[src/rtl/mig_seq_eval.sv]
// mig_seq_eval -- programmable majority-inverter-graph evaluator.
//
// Up to MAX_NODES three-input majority nodes with optionally complemented
// fanins are held in configuration registers and evaluated one node per
// cycle over W bit-parallel input patterns. With W = 2^NUM_IN and
// projection vectors on x, one pass yields a full truth table.
//
// Ports:
//   clk        rising-edge clock
//   rst_n      asynchronous active-low reset
//   cfg_we     configuration write strobe
//   cfg_addr   node slot 0..MAX_NODES-1, or MAX_NODES for the control word
//   cfg_data   node:    {inv_a,sel_a,inv_b,sel_b,inv_c,sel_c}
//              control: {out_inv,len} in the low AW+1 bits
//   cfg_err    one-cycle pulse after a dropped write (busy or bad address)
//   in_valid   x is valid
//   in_ready   engine idle and able to accept x
//   x          input words, x[i*W +: W] = input i
//   out_valid  y is valid, held until taken
//   out_ready  consumer takes y
//   y          result word
//   busy       engine is not idle
module mig_seq_eval #(
  parameter int NUM_IN    = 4,
  parameter int MAX_NODES = 8,
  parameter int W         = 16,
  localparam int NSIG     = 1 + NUM_IN + MAX_NODES,
  localparam int SELW     = $clog2(NSIG),
  localparam int AW       = $clog2(MAX_NODES + 1),
  localparam int CW       = 3 * (SELW + 1)
) (
  input  logic                clk,
  input  logic                rst_n,
  input  logic                cfg_we,
  input  logic [AW-1:0]       cfg_addr,
  input  logic [CW-1:0]       cfg_data,
  output logic                cfg_err,
  input  logic                in_valid,
  output logic                in_ready,
  input  logic [NUM_IN*W-1:0] x,
  output logic                out_valid,
  input  logic                out_ready,
  output logic [W-1:0]        y,
  output logic                busy
);

  localparam int FW = SELW + 1;
  localparam int IW = (MAX_NODES > 1) ? $clog2(MAX_NODES) : 1;

  typedef enum logic [1:0] {
    IDLE,
    EVAL,
    DONE
  } state_t;

  state_t              state_q, state_d;
  logic [CW-1:0]       node_cfg_q [MAX_NODES];
  logic [CW-1:0]       node_cfg_d [MAX_NODES];
  logic [AW-1:0]       len_q, len_d;
  logic                out_inv_q, out_inv_d;
  logic [NUM_IN*W-1:0] x_q, x_d;
  logic [W-1:0]        node_q [MAX_NODES];
  logic [W-1:0]        node_d [MAX_NODES];
  logic [W-1:0]        y_q, y_d;
  logic [IW-1:0]       idx_q, idx_d;
  logic                cfg_err_q, cfg_err_d;

  logic [NSIG*W-1:0]   sig_flat;
  logic [CW-1:0]       cur_cfg;
  logic [W-1:0]        fan_a, fan_b, fan_c, maj_w;
  logic                last_node;
  logic                cfg_hit;
  logic                accept;

  // Select one fanin from the flattened signal table; indices past the end
  // of the table read as constant 0 before the optional inversion.
  function automatic logic [W-1:0] pick_fanin(input logic [NSIG*W-1:0] sigs,
                                               input logic [FW-1:0]     field);
    logic [W-1:0] v;
    v = '0;
    for (int s = 0; s < NSIG; s++) begin
      if (field[SELW-1:0] == SELW'(s)) v = sigs[s*W +: W];
    end
    return v ^ {W{field[FW-1]}};
  endfunction

  // Signal table: const0, the latched inputs, then node results. Node regs
  // are cleared on acceptance, so self and forward references read 0.
  always_comb begin
    sig_flat = '0;
    sig_flat[W +: NUM_IN*W] = x_q;
    for (int k = 0; k < MAX_NODES; k++) begin
      sig_flat[(1+NUM_IN+k)*W +: W] = node_q[k];
    end
  end

  assign cur_cfg   = node_cfg_q[idx_q];
  assign fan_a     = pick_fanin(sig_flat, cur_cfg[3*FW-1 -: FW]);
  assign fan_b     = pick_fanin(sig_flat, cur_cfg[2*FW-1 -: FW]);
  assign fan_c     = pick_fanin(sig_flat, cur_cfg[FW-1:0]);
  assign maj_w     = (fan_a & fan_b) | (fan_a & fan_c) | (fan_b & fan_c);
  assign last_node = (AW'(idx_q) == (len_q - AW'(1)));

  // A config write blocks acceptance in the same cycle, even if it is dropped.
  assign cfg_hit   = cfg_we && (state_q == IDLE) && (cfg_addr <= AW'(MAX_NODES));
  assign in_ready  = (state_q == IDLE) && !cfg_we;
  assign accept    = in_valid && in_ready;

  always_comb begin
    state_d    = state_q;
    node_cfg_d = node_cfg_q;
    len_d      = len_q;
    out_inv_d  = out_inv_q;
    x_d        = x_q;
    node_d     = node_q;
    y_d        = y_q;
    idx_d      = idx_q;
    cfg_err_d  = cfg_we && !cfg_hit;

    if (cfg_hit) begin
      for (int k = 0; k < MAX_NODES; k++) begin
        if (cfg_addr == AW'(k)) node_cfg_d[k] = cfg_data;
      end
      if (cfg_addr == AW'(MAX_NODES)) begin
        out_inv_d = cfg_data[AW];
        // Lengths beyond the node count clamp to the full graph.
        len_d = (cfg_data[AW-1:0] > AW'(MAX_NODES)) ? AW'(MAX_NODES)
                                                    : cfg_data[AW-1:0];
      end
    end

    case (state_q)
      IDLE: begin
        if (accept) begin
          x_d   = x;
          idx_d = '0;
          for (int k = 0; k < MAX_NODES; k++) node_d[k] = '0;
          if (len_q == '0) begin
            y_d     = {W{out_inv_q}};
            state_d = DONE;
          end else begin
            state_d = EVAL;
          end
        end
      end
      EVAL: begin
        node_d[idx_q] = maj_w;
        idx_d         = idx_q + IW'(1);
        if (last_node) begin
          y_d     = maj_w ^ {W{out_inv_q}};
          state_d = DONE;
        end
      end
      DONE: begin
        if (out_ready) state_d = IDLE;
      end
      default: state_d = IDLE;
    endcase
  end

  always_ff @(posedge clk or negedge rst_n) begin
    if (!rst_n) begin
      state_q   <= IDLE;
      len_q     <= '0;
      out_inv_q <= 1'b0;
      x_q       <= '0;
      y_q       <= '0;
      idx_q     <= '0;
      cfg_err_q <= 1'b0;
      for (int k = 0; k < MAX_NODES; k++) begin
        node_cfg_q[k] <= '0;
        node_q[k]     <= '0;
      end
    end else begin
      state_q    <= state_d;
      len_q      <= len_d;
      out_inv_q  <= out_inv_d;
      x_q        <= x_d;
      y_q        <= y_d;
      idx_q      <= idx_d;
      cfg_err_q  <= cfg_err_d;
      node_cfg_q <= node_cfg_d;
      node_q     <= node_d;
    end
  end

  assign out_valid = (state_q == DONE);
  assign busy      = (state_q != IDLE);
  assign y         = y_q;
  assign cfg_err   = cfg_err_q;

endmodule
[config.mk]
export PLATFORM = asap7
export DESIGN_NAME = mig_seq_eval
export DESIGN_NICKNAME = d
export VERILOG_FILES = /design/src/rtl/mig_seq_eval.sv
export SDC_FILE = /design/constraint.sdc
export NUM_CORES = 1
export LEC_CHECK = 0
export ABC_AREA = 1
export BUFFER_PORTS_ARGS = -buffer_cell BUFx2_ASAP7_75t_R
export CAP_MARGIN = 20
export CORE_ASPECT_RATIO = 2
export CORE_UTILIZATION = 25
export CORNER = WC
export DETAILED_ROUTE_END_ITERATION = 10
export PLACE_DENSITY = 0.37
export SLEW_MARGIN = 20
export SYNTH_ARGS = -nofsm -noshare
export SYNTH_HDL_FRONTEND = slang
export SYNTH_SLANG_ARGS = --single-unit
[constraint.sdc]
# times in ps, capacitances in fF
create_clock -name clk -period 840 [get_ports clk]
set_input_delay 126 -clock clk [delete_from_list [all_inputs] [get_ports clk]]
set_output_delay 126 -clock clk [all_outputs]
set_load 0.5 [all_outputs]
# After elaboration in Yosys (flattened, before gate mapping)
# Index checks and enable logic that the tools add are counted.
# word_totals
inputBits	88
wordCells	172
regBits	339
# classes
n_reduce_logical	26
mux	56
n_eq_ne	51
magnitude_cmp	4
bitwise	10
addsub	2
# op_table
cell	count
$mux W16	40
$pmux W128 S2	1
$bwmux W128	1
$mux W128	1
$eq A4 B3 Y1 const B	16
$eq A4 B4 Y1 const B	16
$xor A16 B16 Y16	4
$and A16 B16 Y16	3
$demux W16 S3	1
$bmux W15 S3	1
$eq A4 B2 Y1 const B	8
$or A16 B16 Y16	2
$pmux W16 S2	1
$mux W15	2
$reduce_and A2 Y1	11
$eq A4 B1 Y1 const B	4
$logic_not A4 Y1	2
$mux W2	4
$logic_and A1 B1 Y1	6
$pmux W2 S3	1
$pmux W3 S2	1
$eq A3 B4 Y1	1
$ge A4 B4 Y1 const B	1
$gt A4 B4 Y1 const B	1
other kinds (16)	20

# Depth between registers and ports, before layout
# depth
word_depth	24
ltp_mapped	23
mapped_depth_nobuf	20

# Least setup slack after synthesis
# No wires, ideal clock.
# synth_path
path_kind	register to register
startpoint	register idx_q[0]
endpoint	register node_q[69] in the netlist's numbering
period_less_slack_ps	760.7
arrival_time_ps	720.0
setup_ps	40.7
stages_incl_launch_ff	22
required_ps	799.3
slack_ps	79.3
cell_sequence	DFFASRHQNx1 > BUFx12f > BUFx12f > BUFx12f > NOR2x1 > INVx1 > AOI21x1 > OAI21x1 > NAND2x2 > NOR2x2 > AND2x2 > BUFx3 > BUFx3 > NAND2x1 > OAI21x1 > OAI21x1 > OAI21x1 > NAND2x1 > NAND2x1 > AOI21x1 > INVx2 > OAI22x1
# synth_between
elab_chain_cells	23
word_cells_on_any_way	91
classes_between	order compare (2); eq/ne (36); mux (43); bitwise (9); reduce/logical (1)
# synth_lines
element	line_no	text
start: declaration	65	logic [IW-1:0] idx_q, idx_d;
start signal: assignment	180	idx_q <= idx_d;
$not A3 Y4 (not written as such) *	97, 147	
$bmux W15 S3	97	assign cur_cfg = node_cfg_q[idx_q];
$mux W15 (not written as such) (2 in series)	97	
$eq A4 B1 Y1	82	if (field[SELW-1:0] == SELW'(s)) v = sigs[s*W +: W];
$mux W16 (12 in series)	82	
$xor A16 B16 Y16	84	return v ^ {W{field[FW-1]}};
$and A16 B16 Y16	101	assign maj_w = (fan_a & fan_b) | (fan_a & fan_c) | (fan_b & fan_c);
$or A16 B16 Y16 (2 in series)	101	
$bwmux W128 *	147	node_d[idx_q] = maj_w;
$pmux W128 S2 *	132	case (state_q)
end signal: assignment	183	node_q <= node_d;
end: declaration	62	logic [W-1:0] node_q [MAX_NODES];
# Mark *: on every way between the ends. The rest lies on a longest branch, timed or not. The select of a mux whose other input is x is not followed.
# A chain may end at the register's enable or synchronous reset.

# Final worst setup path
# layout_path
startpoint	register idx_q[0]
endpoint	register y_q[5], in the netlist y[5]
# layout_between
elab_chain_cells	24
word_cells_on_any_way	90
classes_between	eq/ne (38); mux (41); bitwise (10); reduce/logical (1)
# layout_lines
element	line_no	text
$not A3 Y4 (not written as such)	97	
$bmux W15 S3	97	
$mux W15 (not written as such) (2 in series)	97	
$eq A4 B1 Y1	82	
$mux W16 (12 in series)	82	
$xor A16 B16 Y16	84	
$and A16 B16 Y16	101	
$or A16 B16 Y16 (2 in series)	101	
$xor A16 B16 Y16	150	y_d = maj_w ^ {W{out_inv_q}};
$mux W16	149	if (last_node) begin
$pmux W16 S2	132	
end signal: assignment	179	y_q <= y_d;
end: declaration	64	logic [W-1:0] y_q, y_d;
# Parallel ways exist; a longest one is shown, timed or not. The select of a mux whose other input is x is not followed.

==> impl_metrics.json <==
{
  "status": "complete, no violations",
  "final_util_pct": 30.1,
  "yosys_most_used_dff": "DFFASRHQNx1",
  "initialDrtViolationCount": 509,
  "dr_total_vias": 29000,
  "final_common_cell": "INVx1",
  "vias_per_cell": 7.11,
  "grt_pass1_wl_um": 18700,
  "grt-ovfl-total": 0,
  "n_antenna_cell": 0,
  "min_path_type": "input pin to asynchronous set/reset pin",
  "dpl_worst_slack_ps": -37.9,
  "fin_crit_sh_pct": 99.3,
  "dr_wl_m4_um": 479,
  "setup_slack_ps": 5.58,
  "hold_violations": 0,
  "synth_comb_area_leader": "simple AND/OR/NAND/NOR gates",
  "rsz0062_at_grt": "true",
  "final_cell_mix": "402 x INVx1, 339 x DFFASRHQNx1, 339 x TIEHIx1",
  "clock_latency_ps": 118,
  "finalInstanceArea_um2": 437,
  "drc": 0,
  "placementRows": 199,
  "io_buffers": 107,
  "synthSimpleGateAreaFrac_pct": 30.3,
  "clkTransAtPathRegs_ps": 24,
  "grt_pass1_vias": 25300,
  "wl_per_cell_um": 3.40,
  "core_um2": 1450,
  "wl_m2_um": 4480,
  "grt_max_degree": 63,
  "synth_top_area_share_pct": 35.2,
  "grtUsageTotal_pct": 9.90,
  "avgSynthCellArea_um2": 0.126,
  "fin_setup_tns_ps": 0,
  "dr.pass1.iters": 4,
  "cts_buffer_depth": 3,
  "num_io_pins": 108,
  "dp_hpwl_um": 11100,
  "nets": 3653,
  "yosys.cell_types.count": 46,
  "crit_arrival_ps": 913,
  "relSlewSlack_pct": 29.3,
  "cts_tree": "done",
  "htree_levels": 1,
  "numCtsBuffers": 21,
  "period_minus_slack_ps": 834,
  "async_flop_share_pct": 100,
  "synth_cells": 2910,
  "cts_sinks": 339,
  "worst_pin_slew_ps": 226,
  "yosys-top-cells-area": "DFFASRHQNx1 35%, NOR2x1 8.1%, NAND2x1 8.0%, AND3x1 7.0%, AO21x1 6.1%",
  "end_kind": "flop",
  "synth_compound_area_share_pct": 22.7,
  "synth_top_area_cell": "DFFASRHQNx1",
  "clockRootBuffer": "BUFx16f",
  "route.m3.wl_um": 8530,
  "routed.top_layer": "M5",
  "initial_core_util_pct": 25.2,
  "crit_type": "flop to flop",
  "wirelength_um": 13900,
  "die-area_um2": 1630,
  "drive_above_1_share_pct": 20.8,
  "cp_data_required_time_ps": 918,
  "die_h_um": 56.1,
  "synth.yosys.seq_area_share_pct": 35.2,
  "cp-start-kind": "flop",
  "synthesis.area_um2": 365,
  "yosys.area_share.adder_pct": 0,
  "syn_to_final_growth_pct": 19.6,
  "synthXorXnorAreaFrac_pct": 2.25,
  "yosysWarnings": 1,
  "slew_viol_final": 0,
  "ant_nets": 0,
  "fmax_ghz": 1.20,
  "die_w_um": 29.0,
  "ys_ff_latch": 339,
  "drv_cap": 0,
  "finalClockSkew_ps": 12.4,
  "place_area_um2": 418,
  "worstPathMaxFanout": 10,
  "gp_congestion": 0.624,
  "setup-violations-final": 0
}
## through the flow
step / hold slack, ps / std cells
after detailed placement: 83.6 / 3997
after floorplan: 79.1 / 3248
final: 24.4 / 4077
after global placement: 82.5 / 3997
after CTS: 11.3 / 4042
after global routing: 21.1 / 4077
## flip-flops by register name, indices dropped and copies added, names as in the netlist
register	flops
state_q	2
node_cfg_q	120
y	16
node_q	128
len_q	4
x_q	64
cfg_err	1
idx_q	3
out_inv_q	1
## final timing paths
path                             endpoint  depth (start not counted)  slack [ps]  startpoint
max in group asynchronous  node_cfg_q[12]                          3         604       rst_n
setup / recovery                     y[5]                         22           6    idx_q[0]
min in group clk                  x_q[32]                          2          40       x[32]
hold / removal                 node_q[72]                          1          24       rst_n
setup reg to reg                     y[5]                         22           6    idx_q[0]
hold reg to reg                node_q[19]                          1          83  node_q[19]
## worst max-delay path, stage by stage (launching register included)
cell and delay [ps]:
DFFASRHQNx1 92, BUFx6f 48, INVx8 26, BUFx12f 35, NOR2x1 19, OAI21x1 24, AOI21x1 21, NOR2x1 36
BUFx3 37, NAND2x1 21, NOR2x1 36, INVx1 24, BUFx6f 36, OAI21x1 22, NOR2x1 22, NAND2x1 26
AOI21x1 25, NAND2x1 22, XOR2x2 49, NAND2x1 28, AOI21x1 42, XOR2x1 60, AOI21x1 30
## final cells by class
cell class              count  area, um^2
clock buffers              24        9.19
clock inverters            13        2.13
fillers                  7177        1010
inverters                 420        18.8
multi-input cells        1978         204
flip-flops and latches    339         129
well taps                 498        14.5
tie cells                 339        14.8
repair buffers            466        44.8
## cell usage after synthesis (3+ instances only)
cell         number
INVx2             3
AOI211x1         13
AO22x1           42
AOI21x1         124
OR4x1            12
OR2x2             6
NOR3x1            4
BUFx6f           16
DFFASRHQNx1     339
AND3x1          292
BUFx3            24
XOR2x2           47
NAND2x1         334
OR3x1            49
NAND3x1          47
AOI221x1          8
OAI21x1         152
OA21x2           15
NOR2x1          338
INVx1           413
AND2x2           69
OA211x2           4
XOR2x1            3
OAI22x1          82
BUFx4f            3
NAND2x2          13
NOR2x2           18
BUFx12f          10
AO21x1          256
AOI22x1          19
AO221x1           3
BUFx2           116
AND4x1           11
AO22x2            8
## layer usage
metal | global-route usage [%] | up-vias
M1 | - | 10500
M2 | 18.0 | 17200
M3 | 25.9 | 1063
M4 | 0.968 | 196
M5 | 1.85 | 0
M6 | 0 | 0
M7 | 0 | -
## what timing repair did
action,in CTS,in global routing
hold buffers,0,0
setup endpoints to repair,109,118
setup buffers,9,28
gates cloned,0,7
pin swaps,16,33
resized for setup,30,86
## cell families (layout without fill, tap and decap cells)
group / count (synthesis) / in the layout
other cells: 1 / 339
simple gates: 1197 / 1197
buf+inv: 592 / 923
compound gates: 730 / 730
xor+xnor: 51 / 51
flops: 339 / 339
Power is not shown: default switching activity piles up to over one toggle a cycle in this logic, so the estimate is an artifact.
